$ cat config.mk
export PLATFORM = ihp-sg13g2
export DESIGN_NAME = pipe_hazard_ctrl
export DESIGN_NICKNAME = d
export VERILOG_FILES = /design/src/rtl/pipe_hazard_ctrl.sv
export SDC_FILE = /design/constraint.sdc
export NUM_CORES = 1
export LEC_CHECK = 0
export BUFFER_PORTS_ARGS = -buffer_cell sg13g2_buf_2
export CAP_MARGIN = 30
export CELL_PAD_IN_SITES_DETAIL_PLACEMENT = 1
export CELL_PAD_IN_SITES_GLOBAL_PLACEMENT = 2
export CORE_MARGIN = 22
export CORE_UTILIZATION = 25
export DETAILED_ROUTE_END_ITERATION = 7
export GPL_TIMING_DRIVEN = 0
export PLACE_DENSITY = 0.91
export SETUP_SLACK_MARGIN = 0.15
export SLEW_MARGIN = 20
export SYNTH_ARGS = -nofsm -noshare
export SYNTH_HDL_FRONTEND = slang
export SYNTH_SLANG_ARGS = --single-unit
$ cat constraint.sdc
create_clock -name CLK -period 1.02 [get_ports CLK]
set_input_delay 0.153 -clock CLK [delete_from_list [all_inputs] [get_ports CLK]]
set_output_delay 0.153 -clock CLK [all_outputs]
set_load 0.03 [all_outputs]
$ cat src/rtl/pipe_hazard_ctrl.sv
// Hazard, stall, flush and forwarding control for a five-stage pipeline, plus the
// data-memory request/ready sequencer. Optional feature macro: FORWARD_EN.
module pipe_hazard_ctrl #(
    parameter int TIMEOUT = 255,
    parameter int CNT_W   = 8
) (
    input  logic       CLK,
    input  logic       CLR,
    input  logic [4:0] RS_D,
    input  logic [4:0] RT_D,
    input  logic [4:0] RS_E,
    input  logic [4:0] RT_E,
    input  logic [4:0] WRITE_REG_E,
    input  logic [4:0] WRITE_REG_M,
    input  logic [4:0] WRITE_REG_W,
    input  logic       REG_WRITE_E,
    input  logic       REG_WRITE_M,
    input  logic       REG_WRITE_W,
    input  logic       MEM_TO_REG_E,
    input  logic       MEM_TO_REG_M,
    input  logic       MEM_WRITE_M,
    input  logic       BRANCH_D,
    input  logic       MEM_READY,
    output logic       STALL_F,
    output logic       STALL_D,
    output logic       STALL_E,
    output logic       STALL_M,
    output logic       FLUSH_E,
    output logic [1:0] FORWARD_AE,
    output logic [1:0] FORWARD_BE,
    output logic       FORWARD_AD,
    output logic       FORWARD_BD,
    output logic       MEM_REQ,
    output logic       BUSY,
    output logic       ERR
);

    typedef enum logic {
        IDLE = 1'b0,
        WAIT = 1'b1
    } state_t;

    localparam logic [CNT_W-1:0] CNT_MAX = '1;
    localparam logic [CNT_W-1:0] CNT_TO  = CNT_W'(TIMEOUT);
    localparam logic [CNT_W-1:0] CNT_ONE = {{(CNT_W-1){1'b0}}, 1'b1};

    state_t           r_state;
    logic [CNT_W-1:0] r_cnt;
    logic             r_err;

    logic w_memop;
    logic w_mem_req;
    logic w_memstall;
    logic w_lwstall;
    logic w_brstall;
    logic w_raw;
    logic w_hz;

    // Register 0 is hard-wired, so it never creates a dependency.
    function automatic logic f_hit(input logic [4:0] a, input logic [4:0] b);
        return (a != 5'd0) && (a == b);
    endfunction

    assign w_memop    = MEM_TO_REG_M | MEM_WRITE_M;
    assign w_mem_req  = !CLR && ((r_state == WAIT) || w_memop);
    assign w_memstall = w_mem_req && !MEM_READY;

    assign w_lwstall = MEM_TO_REG_E && (f_hit(WRITE_REG_E, RS_D) || f_hit(WRITE_REG_E, RT_D));
    assign w_brstall = BRANCH_D &&
        ((REG_WRITE_E  && (f_hit(WRITE_REG_E, RS_D) || f_hit(WRITE_REG_E, RT_D))) ||
         (MEM_TO_REG_M && (f_hit(WRITE_REG_M, RS_D) || f_hit(WRITE_REG_M, RT_D))));

`ifdef FORWARD_EN
    assign w_raw = 1'b0;

    always_comb begin
        FORWARD_AE = 2'b00;
        FORWARD_BE = 2'b00;
        if (REG_WRITE_M && f_hit(WRITE_REG_M, RS_E))      FORWARD_AE = 2'b10;
        else if (REG_WRITE_W && f_hit(WRITE_REG_W, RS_E)) FORWARD_AE = 2'b01;
        if (REG_WRITE_M && f_hit(WRITE_REG_M, RT_E))      FORWARD_BE = 2'b10;
        else if (REG_WRITE_W && f_hit(WRITE_REG_W, RT_E)) FORWARD_BE = 2'b01;
    end

    assign FORWARD_AD = REG_WRITE_M && f_hit(WRITE_REG_M, RS_D);
    assign FORWARD_BD = REG_WRITE_M && f_hit(WRITE_REG_M, RT_D);
`else
    // Without bypass paths any pending E or M write to a D source must wait;
    // W is safe because the register file writes before it reads.
    assign w_raw =
        (REG_WRITE_E && (f_hit(WRITE_REG_E, RS_D) || f_hit(WRITE_REG_E, RT_D))) ||
        (REG_WRITE_M && (f_hit(WRITE_REG_M, RS_D) || f_hit(WRITE_REG_M, RT_D)));

    assign FORWARD_AE = 2'b00;
    assign FORWARD_BE = 2'b00;
    assign FORWARD_AD = 1'b0;
    assign FORWARD_BD = 1'b0;

    logic w_unused_fwd;
    assign w_unused_fwd = ^{RS_E, RT_E, WRITE_REG_W, REG_WRITE_W};
`endif

    assign w_hz = !CLR && (w_lwstall || w_brstall || w_raw);

    // A memory freeze outranks a hazard: flushing D/E while E/M is held would lose an instruction.
    always_comb begin
        STALL_F = 1'b0;
        STALL_D = 1'b0;
        STALL_E = 1'b0;
        STALL_M = 1'b0;
        FLUSH_E = 1'b0;
        if (w_memstall) begin
            STALL_F = 1'b1;
            STALL_D = 1'b1;
            STALL_E = 1'b1;
            STALL_M = 1'b1;
        end else if (w_hz) begin
            STALL_F = 1'b1;
            STALL_D = 1'b1;
            FLUSH_E = 1'b1;
        end
    end

    // NOTE: state captures on negedge CLK alongside the pipeline registers; use <= only here.
    always_ff @(negedge CLK or posedge CLR) begin
        if (CLR) begin
            r_state <= IDLE;
            r_cnt   <= '0;
            r_err   <= 1'b0;
        end else begin
            case (r_state)
                IDLE: begin
                    if (w_memop && !MEM_READY) begin
                        r_state <= WAIT;
                        r_cnt   <= CNT_ONE;
                    end
                end
                WAIT: begin
                    if (MEM_READY) begin
                        r_state <= IDLE;
                    end else begin
                        if (r_cnt != CNT_MAX) r_cnt <= r_cnt + CNT_ONE;
                        if (r_cnt == CNT_TO)  r_err <= 1'b1;
                    end
                end
                default: r_state <= IDLE;
            endcase
        end
    end

    assign MEM_REQ = w_mem_req;
    assign BUSY    = (r_state == WAIT);
    assign ERR     = r_err;

endmodule

# Yosys cells after proc, flatten, opt, wreduce, memory -nomap -nowiden
# Cells that the tools add are included.
dict set report op_classes {
  add_sub_neg 1
  n_eq_ne 9
  mux 11
  n_bitwise 3
  n_reduce_logical 26
}
# cell n
set op_table {}
lappend op_table {{2-to-1 mux 8 bit} 3}
lappend op_table {{equality test 5 bit} 4}
lappend op_table {{case mux 8 bit (2 select lines)} 1}
lappend op_table {{logical AND 1 bit} 13}
lappend op_table {{nonzero test 5 bit} 2}
lappend op_table {{adder 8 x 1 -> 8 bit, second input constant} 1}
lappend op_table {{equality test 8 bit, second input constant} 1}
lappend op_table {{!= test 8 bit, second input constant} 1}
lappend op_table {{logical OR 1 bit} 7}
lappend op_table {{2-to-1 mux 1 bit} 6}
lappend op_table {{AND reduction 3 bit} 2}
lappend op_table {{!= test 2 bit, second input constant} 2}
lappend op_table {{zero test 1 bit} 2}
lappend op_table {{!= test 2 x 1 -> 1 bit, second input constant} 1}
lappend op_table {{NOT 1 bit} 2}
lappend op_table {{case mux 1 bit (2 select lines)} 1}
lappend op_table {{bitwise OR 1 bit} 1}
dict set report word_totals {
  reg_bits 10
  out_inout_bits 14
}

# Logic depth before layout (Yosys ltp)
# Gate-level depths: netlist (run 1).
dict set report depth {
  ltp_word 11
  depth_mapped 6
  mapped_depth_nobuf 5
}

==> run metrics, run 1 <==
CORE AREA between 5000 and 6000 um2; Initial Util 0.258; most frequent CP cell buf_8; vias in the first global route 1,108; clock power share 0.236; synth unique cells 27; net switching power about 0.34 mW; Clock transition at path regs about 0.040 ns; Worst Path Class, Setup reg2out; Max Root-Sink Buffers 2; Slew @ Worst Pin approximately 0.19 ns; routed wire length about 5400 um; GRT Util Overall 0.0475; Metal4 wire len 159 um; root buffer cell buf_4; Setup WS pre-CTS -0.648 ns; Well Taps 0; critical path launch point type flip-flop; GR Util Metal2 0.129; Net Sw Frac 0.275; worst min-delay path class reg2reg; drt wl/cell around 28 um; CP bufs+invs 5; row cnt 20; largest net degree at the start of global routing 9; initial antenna violation count 0; Seq/Total Area, Yosys 0.325; die area 14,800 um2; status finished, violations left; Crit Path Max Fanout 3; mux cell area share after synthesis 0; initial drt markers 33; H-tree Lvls 1; total grt overflow 0; final cell count without fillers 190; fraction of layout cells with a size suffix above 1 0.389; failing checks negative setup slack; Layout area overhead 70.1%; crit-path cells buf_8 > buf_16 > nor3_2 > or2_1 > buf_2 > inv_4 > a21oi_2 > buf_8; worst path required time 0.87 ns; Setup Skew between 0.02 and 0.025 ns; CP max stage delay approximately 0.2 ns; CTS buffer count 3; main combinational cell family by area after synthesis simple AND/OR/NAND/NOR gates; Sink Count 10; max-fanout violation count 0; Slew headroom 0.925; First-pass DRT Iterations 4; Final ANT Viol Nets 0; Flop pwr share 0.488; routed vias approximately 1,000; compound-cell area share of the yosys netlist 0.166; DRT Metal2 WL 3180 um; port bufs 36; top cells by area, synth dfrbpq_1, xor2_1, nor3_1, a21o_1, xnor2_1; GP Congestion about 0.59; Ports about 60; Avg Cell Area, Syn about 14 um2; post-synthesis xor/xnor area fraction 0.192; final net count ~240; Fin. Hold Viols 0; Antenna diodes 0; Power Internal slightly above 0.9 mW; CP delay by family, top buffers and inverters; hold buffers post-CTS 0; VDD IR max between 1.5 and 2 mV; cell area after synthesis approximately 1500 um2; DP HPWL roughly 3800 um; #FFs+latches synth 10; Simple-Gate Fraction of Synth Area 0.236; synth warn 1; worst skew pair latency about 0.19 ns; post-synth top area cell dfrbpq_1; Die W roughly 120 um; routed length on Metal3 2050 um; P per Cell Area roughly 490 nW/um2; Metal3 usage 0.0688; Final Slew Violations 0; setup violators final 17; gr busiest metal Metal2; cell count after synthesis 108; die extent in y between 100 and 150 um; Synth top area share 0.325; DRC violations left 0; Post-synth top flop dfrbpq_1; Data arrival, critical path ~1.6 ns; Vias/cell between 5 and 6; CP endpoint kind output pin; CTS tree done; RSZ-0062 raised after global routing yes; Worst Slack Setup Final -0.727 ns; Pleak 206 nW; Crit-path slowest cell dfrbpq_2; Combinational Power Share 0.276; Post-Place Cells ~150; GRT Metal4 Usage 0; Max-Cap Viols 0; first-pass GRT wire length about 7500 um
-- flip-flops by register name, summed over array words and instances (netlist names) --
signal	count
r_cnt	8
BUSY	1
ERR	1
-- cell families (layout without fill, tap and decap cells) --
logic type / Yosys count / in the layout
buffers and inverters: 15 / 92
AOI/OAI and AO/OA: 24 / 24
DFF: 10 / 10
and+or+nand+nor: 38 / 38
xor gates and xnor gates: 20 / 20
other: 1 / 6
-- worst reg2reg max path, stage delays in order (launching register included) --
cell and delay, ns:
dfrbpq_2 0.20, buf_8 0.08, buf_16 0.06, nor3_2 0.04
or2_1 0.12, buf_1 0.07, buf_1 0.06, buf_1 0.07
buf_1 0.06, buf_1 0.06, buf_1 0.06, buf_1 0.06
buf_2 0.07, a21o_2 0.16, a21o_1 0.12, a21o_1 0.10
-- stage by stage --
step	hold slack, ns	power [mW]	TNS, ns	area (um2)	util
final	0.298	1.25	-8.99	2570	0.439
after global routing	0.312	1.32	-9.99	2570	0.439
after CTS	0.301	1.19	-7.68	2360	0.405
after detailed placement	0.289	0.896	-7.46	1930	0.330
after global placement	0.278	0.882	-4.69	1910	0.327
after floorplan	0.269	0.793	-4.00	1590	-
-- synth_stat cells (3+ instances only) --
cell type,n
xor2_1,14
nor3_1,11
dfrbpq_1,10
buf_1,8
o21ai_1,8
a21o_1,7
a21oi_1,7
nor2_1,6
xnor2_1,6
inv_1,5
nand2_1,3
nand3_1,3
-- final timing paths --
check	from	endpoint	slack [ns]	cells past startpoint
max	BUSY	FLUSH_E	-0.73	8
min	r_cnt[6]	r_cnt[6]	0.30	2
max reg2reg	BUSY	r_cnt[2]	-0.50	15
min reg2reg	r_cnt[6]	r_cnt[6]	0.30	2
max in group asynchronous	CLR	r_cnt[4]	0.16	3
min in group asynchronous	CLR	r_cnt[7]	0.73	2
-- cells in the final DEF, fill, tap and decap left out, drive strengths merged, types with 3 or more instances in the layout --
cell,count
nand2,3
nor3,12
dfrbpq,10
xor2,14
buf,77
o21ai,8
nor2,6
a21o,8
nand3,3
xnor2,6
a21oi,7
tielo,6
inv,15
-- power by group through the flow --
stage	Sequential, mW	Combinational, mW	Clock, mW
final	0.611	0.346	0.295
after global routing	0.612	0.369	0.342
after CTS	0.608	0.298	0.281
after detailed placement	0.611	0.239	0.0459
after global placement	0.608	0.228	0.0459
after floorplan	0.604	0.143	0.0459
-- timing repair --
action | in CTS | in global routing
pin swaps | 6 | 6
hold endpoints to repair | 0 | 0
endpoints found under the setup margin | 25 | 18
cloned | 0 | 0
resized for setup | 32 | 15
setup buffers | 17 | 10
-- final cells by class --
cell class | count | area [um2]
Timing Repair Buffer | 65 | 833
Tie cell | 6 | 43.5
Multi-Input combinational cell | 82 | 956
Buffer | 9 | 99.8
Clock inverter | 10 | 54.4
Inverter | 5 | 38.1
Sequential cell | 10 | 499
Clock buffer | 3 | 43.5
Fill cell | 430 | 3270
-- per-layer routing --
metal / vias to the layer above / part of all wire
Metal5: - / 0
Metal4: 0 / 0.030
Metal3: 23 / 0.38
Metal2: 471 / 0.59
Metal1: 527 / -
No activity file was read; power rests on OpenSTA's default activity.
==> run 2, diff against run 1 <==
--- a/config.mk
+++ b/config.mk
@@ -11,6 +11,7 @@
 export CELL_PAD_IN_SITES_GLOBAL_PLACEMENT = 2
 export CORE_MARGIN = 22
 export CORE_UTILIZATION = 25
+export CTS_BUF_LIST = sg13g2_buf_8
 export DETAILED_ROUTE_END_ITERATION = 7
 export GPL_TIMING_DRIVEN = 0
 export PLACE_DENSITY = 0.91
==> run 2 against run 1 <==
  * Worst hold slack got worse by 0.0020 ns
  * Via count grew 1.9%
  * Cell count grew 0.53%
  * Sequential cell count did not move
  * Highest routed layer unchanged
  * The flow still finishes with violations (negative setup slack)
  * Utilization is 0.12 points higher
  * Sequential share of layout area about the same
  * Combinational power decreased by 2%
  * Critical path type is now in2reg
  * Clock skew decreased by 0.012 ns
  * Largest cell class unchanged
  * Sequential power about the same
  * First-iteration DRC count grew 21%
==> run metrics, run 2 (synthesized netlist as in run 1, its figures left out) <==
status finished, violations left (unchanged); failing checks negative setup slack (unchanged); Final ANT Viol Nets 0 (unchanged); HP Start r_cnt[6] (unchanged); Worst Slack Setup Final -0.745 ns (was -0.727 ns); Crit Path Max Fanout 4 (was 3); first-pass GRT wire length 7520 um (was 7530 um); Antenna diodes 0 (unchanged); commonest non-fill, non-tap cell in the layout buf_2 (unchanged); Well Taps 0 (unchanged); Slew @ Worst Pin 0.188 ns (was 0.189 ns); routed wire length 5530 um (was 5390 um); worst min-delay path class reg2reg (unchanged); final net count 238 (was 237); Metal4 wire len 194 um (was 159 um); Worst Path Class, Setup in2reg (was reg2out); vias in the first global route 1,115 (was 1,108); most frequent cells in the layout buf_2, buf_1, xor2_1, inv_1, buf_8 (unchanged); initial antenna violation count 0 (unchanged); row cnt 20 (unchanged); setup violators final 17 (unchanged); Clock transition at path regs 0.02 ns (was 0.04 ns); final instance area 2570 um2 (about the same); fraction of layout cells with a size suffix above 1 0.372 (was 0.389); die area 14,800 um2 (unchanged); r2r endpoint r_cnt[2] (unchanged); hold buffers post-CTS 0 (unchanged); routed vias 1,040 (was 1,021); Sink Count 10 (unchanged); die extent in y 122 um (unchanged); GRT Util Overall 0.0477 (was 0.0475); drt wl/cell 29.0 um (was 28.4 um); Reg with most FFs r_cnt (unchanged); Max Root-Sink Buffers 2 (unchanged); H-tree Lvls 1 (unchanged); DP HPWL 3800 um (unchanged); GP Congestion 0.589 (unchanged); initial drt markers 40 (was 33); root buffer cell buf_8 (was buf_4); DRC violations left 0 (unchanged); RSZ-0062 raised after global routing yes (unchanged); Initial Util 0.258 (unchanged); max-fanout violation count 0 (unchanged); Ports 59 (unchanged); hold endpoint r_cnt[6] (unchanged); Max-Cap Viols 0 (unchanged); largest net degree at the start of global routing 9 (unchanged); P per Cell Area 529 nW/um2 (was 487 nW/um2); CP endpoint kind flip-flop (was output pin); Worst Hold Depth 2 (unchanged); FF-to-FF Start BUSY (unchanged); worst path required time 0.56 ns (was 0.87 ns); final setup TNS -8.94 ns (was -8.99 ns); critical path launch point type input port (was flip-flop); First-pass DRT Iterations 4 (unchanged); Fin. Hold Viols 0 (unchanged); CTS buffer count 3 (unchanged); Layout area overhead 70.6% (was 70.1%); max reg flops 8 (unchanged); setup slack, reg-to-reg -0.51 ns (was -0.50 ns); Pleak 203 nW (was 206 nW); Worst R2R Path Depth 15 (unchanged); VDD IR max 1.52 mV (was 1.90 mV); Data arrival, critical path 1.31 ns (was 1.59 ns); Slew headroom 0.925 (about the same); Vias/cell 5.45 (was 5.37); Final Slew Violations 0 (unchanged); CORE AREA 5840 um2 (unchanged); Setup Skew 0.0101 ns (was 0.0218 ns); worst skew pair latency 0.18 ns (was 0.19 ns); Die W 122 um (unchanged); port bufs 36 (unchanged); routed length on Metal3 2090 um (was 2050 um); total grt overflow 0 (unchanged); DRT Metal2 WL 3240 um (was 3180 um); Area after DPL 1930 um2 (unchanged); CTS tree done (unchanged)
-- run 2: through the flow --
stage	utilization	hold slack (ns)	total power, mW	std cells	worst slack (ns)
final	0.441	0.296	1.36	191	-0.745
after global routing	0.441	0.308	1.43	191	-0.804
after CTS	0.407	0.300	1.31	178	-0.675
after detailed placement	0.330	0.289	0.896	151	-0.648
after global placement	0.327	0.278	0.882	149	-0.458
after floorplan	-	0.269	0.793	113	-0.638
-- run 2: metal layers --
metal / global-route usage / vias up / part of all wire
Metal5: 0 / - / 0
Metal4: 0 / 0 / 0.035
Metal3: 0.0693 / 24 / 0.38
Metal2: 0.129 / 483 / 0.59
Metal1: - / 533 / -
-- run 2: how the worst max path moves through the flow --
stage	startpoint	slack [ns]	cells after the start	endpoint
6_report	MEM_WRITE_M	-0.75	14	r_cnt[2]
5_1_grt	MEM_WRITE_M	-0.80	14	r_cnt[2]
4_1_cts	MEM_TO_REG_M	-0.67	14	r_cnt[2]
3_5_place_dp	BUSY	-0.65	7	FLUSH_E
3_3_place_gp	BUSY	-0.46	6	FLUSH_E
2_1_floorplan	BUSY	-0.64	5	STALL_F
-- run 2: layout make-up --
type,instances,area [um2]
clock buffers,3,70.8
repair buffers,66,822
multi-input cells,82,945
inverters,5,38.1
flip-flops and latches,10,501
tie cells,6,43.5
clock inverters,10,54.4
fillers,438,3270
plain buffers,9,99.8
-- run 2: worst max-delay path, cell delays in order --
cell	delay, ns
buf_8	0.06
nor3_2	0.13
or2_1	0.12
buf_1	0.07
buf_1	0.08
buf_1	0.08
buf_1	0.06
buf_1	0.06
buf_1	0.07
buf_1	0.07
buf_2	0.08
a21o_2	0.10
a21o_1	0.08
a21o_1	0.09
-- run 2: repair_timing --
item | in CTS | in global routing
resized for setup | 31 | 13
setup endpoints to repair | 25 | 19
pin swaps | 4 | 6
setup buffers | 15 | 13
-- run 2: power breakdown --
| group | switching [mW] | internal (mW) |
|---|---|---|
| clock | 0.165 | 0.248 |
| sequential | 0.0316 | 0.579 |
| combinational | 0.158 | 0.180 |
| total | 0.355 | 1.01 |
==> run 3, diff against run 2 <==
--- a/config.mk
+++ b/config.mk
@@ -10,12 +10,13 @@
 export CELL_PAD_IN_SITES_DETAIL_PLACEMENT = 1
 export CELL_PAD_IN_SITES_GLOBAL_PLACEMENT = 2
 export CORE_MARGIN = 22
-export CORE_UTILIZATION = 25
+export CORE_UTILIZATION = 23
 export CTS_BUF_LIST = sg13g2_buf_8
 export DETAILED_ROUTE_END_ITERATION = 7
 export GPL_TIMING_DRIVEN = 0
-export PLACE_DENSITY = 0.91
+export PLACE_DENSITY = 0.88
 export SETUP_SLACK_MARGIN = 0.15
+export SKIP_LAST_GASP = 1
 export SLEW_MARGIN = 20
 export SYNTH_ARGS = -nofsm -noshare
 export SYNTH_HDL_FRONTEND = slang
==> constraint.sdc (replaced) <==
create_clock -name CLK -period 1.55 [get_ports CLK]
set_input_delay 0.2325 -clock CLK [delete_from_list [all_inputs] [get_ports CLK]]
set_output_delay 0.2325 -clock CLK [all_outputs]
set_load 0.03 [all_outputs]
==> run 3 against run 2 <==
  * The run still ends with negative setup slack unresolved
  * Highest routed layer unchanged
  * Utilization down 7.0 points
  * Count of clock-buffer cells in the layout stayed put
  * Worst setup slack improved by 0.35 ns
  * Non-clock buffer count shrank 13
  * Total power fell by 36%
  * Largest power group unchanged
  * Largest cell class unchanged
==> run metrics, run 3 (synthesized netlist as in run 1, its figures left out) <==
status finished, violations left (unchanged); failing checks negative setup slack (unchanged); VDD IR max 2.51 mV (was 1.52 mV); crit path from BUSY (was MEM_WRITE_M); Multi-input gate area 947 um2 (was 945 um2); Post-Place Cells 151 (unchanged); max reg flops 8 (unchanged); Area after DPL 1920 um2 (was 1930 um2); P per Cell Area 366 nW/um2 (was 529 nW/um2); initial drt markers 33 (was 40); Die W 125 um (was 122 um); port bufs 36 (unchanged); hold endpoint r_cnt[6] (unchanged); Final Slew Violations 0 (unchanged); fraction of layout cells with a size suffix above 1 0.360 (was 0.372); Worst Hold Depth 2 (unchanged); Reg with most FFs r_cnt (unchanged); Pleak 248 nW (was 203 nW); Crit-path slowest cell dfrbpq_2 (was nor3_2); worst skew pair latency 0.17 ns (was 0.18 ns); CP max stage delay 0.19 ns (was 0.13 ns); Max-Cap Viols 0 (unchanged); first-pass GRT wire length 6640 um (was 7520 um); Setup Skew 0.00563 ns (was 0.0101 ns); CTS buffer count 3 (unchanged); Well Taps 0 (unchanged); Initial Util 0.236 (was 0.258); HP Start r_cnt[6] (unchanged); die extent in y 125 um (was 122 um); r2r endpoint r_cnt[5] (was r_cnt[2]); Final ANT Viol Nets 0 (unchanged); First-pass DRT Iterations 4 (unchanged); GRT Util Overall 0.0397 (was 0.0477); FF-to-FF Start BUSY (unchanged); DP HPWL 3380 um (was 3800 um); setup slack, reg-to-reg 0.40 ns (was -0.51 ns); largest net degree at the start of global routing 9 (unchanged); setup violators final 15 (was 17); CORE AREA 6400 um2 (was 5840 um2); root buffer cell buf_8 (unchanged); Worst R2R Path Depth 9 (was 15); drt wl/cell 26.3 um (was 29.0 um); CP endpoint kind output pin (was flip-flop); initial antenna violation count 0 (unchanged); DRC violations left 0 (unchanged); commonest non-fill, non-tap cell in the layout buf_2 (unchanged); vias in the first global route 1,012 (was 1,115); Slew @ Worst Pin 0.203 ns (was 0.188 ns); worst path required time 1.32 ns (was 0.56 ns); Worst Path Class, Setup reg2out (was in2reg); total grt overflow 0 (unchanged); Crit Path Max Fanout 3 (was 4); hold buffers post-CTS 0 (unchanged); Vias/cell 5.25 (was 5.45); max-fanout violation count 0 (unchanged); Register Area 494 um2 (was 501 um2); Worst Slack Setup Final -0.390 ns (was -0.745 ns); Sink Count 10 (unchanged); H-tree Lvls 1 (unchanged); Max Root-Sink Buffers 2 (unchanged); most frequent cells in the layout buf_2, buf_1, inv_1, xor2_1, buf_8 (was buf_2, buf_1, xor2_1, inv_1, buf_8); Fill cells 486 (was 438); worst hold slack 0.306 ns (was 0.296 ns); Fin. Hold Viols 0 (unchanged); crit-path cells buf_8 > nor3_2 > nor3_2 > buf_1 > buf_2 > buf_4 > buf_8 (was buf_8 > nor3_2 > or2_1 > buf_1 > buf_1 > buf_1 > buf_1 > buf_1 > buf_1 > buf_1 > buf_2 > a21o_2 > a21o_1 > a21o_1); final instance area 2370 um2 (was 2570 um2); Layout area overhead 57.2% (was 70.6%); routed wire length 4680 um (was 5530 um); worst min-delay path class reg2reg (unchanged); final net count 225 (was 238); Slew headroom 0.919 (was 0.925); Clock transition at path regs 0.02 ns (about the same); die area 15,600 um2 (was 14,800 um2); RSZ-0062 raised after global routing yes (unchanged); routed vias 934 (was 1,040); critical path launch point type flip-flop (was input port); final setup TNS -3.54 ns (was -8.94 ns); CTS tree done (unchanged); row cnt 21 (was 20); GP Congestion 0.588 (was 0.589); Data arrival, critical path 1.71 ns (was 1.31 ns); final cell count without fillers 178 (was 191); Ports 59 (unchanged); Antenna diodes 0 (unchanged)
==> run 3: changes by cell type in the layout (fill, tap and decap cells not counted), sizes merged <==
cell  delta
buf     -13
==> run 3: final cells by class <==
cell class	instances	share of cell area
timing repair buffer	53	0.266
tie	6	0.0183
multi-input combinational	82	0.399
clock buffer	3	0.0298
clock inverter	10	0.0229
buffer	9	0.0420
sequential	10	0.208
inverter	5	0.0138
==> run 3: power by group <==
part / switching, mW / internal, mW
combinational: 0.0967 / 0.103
clock: 0.106 / 0.163
sequential: 0.0178 / 0.381
total: 0.221 / 0.647
==> run 3: per-stage QoR <==
stage          total power [mW]   util  setup slack [ns]
2_1_floorplan             0.521      -            -0.453
3_3_place_gp              0.581  0.297            -0.271
3_5_place_dp              0.585  0.299            -0.259
4_1_cts                   0.849  0.358            -0.374
5_1_grt                   0.903  0.371            -0.453
6_report                  0.867  0.371            -0.390
==> run 3: worst max-delay path by stage <==
stage	end	slack, ns	cells past startpoint
6_report	STALL_E	-0.39	7
4_1_cts	STALL_F	-0.37	6
5_1_grt	FLUSH_E	-0.45	6
3_5_place_dp	FLUSH_E	-0.26	6
2_1_floorplan	STALL_F	-0.45	5
3_3_place_gp	FLUSH_E	-0.27	6
==> run 3: layer usage <==
metal | up-vias | track usage | wire, um
Metal2 | 418 | 0.109 | 2730
Metal3 | 8 | 0.0564 | 1910
Metal1 | 508 | - | -
Metal4 | 0 | 0 | 33
Metal5 | - | 0 | 0
==> run 3: what timing repair did <==
action / in CTS / in global routing
setup buffers: 12 / 3
resized for setup: 25 / 6
hold endpoints to repair: 0 / 0
setup endpoints to repair: 23 / 17
pin swaps: 3 / 2
==> run 3: critical path: cells and delay by family (launching register included) <==
kind / cells / cell delay (ns)
simple gates: 2 / 0.18
buf+inv: 5 / 0.40
flops: 1 / 0.19
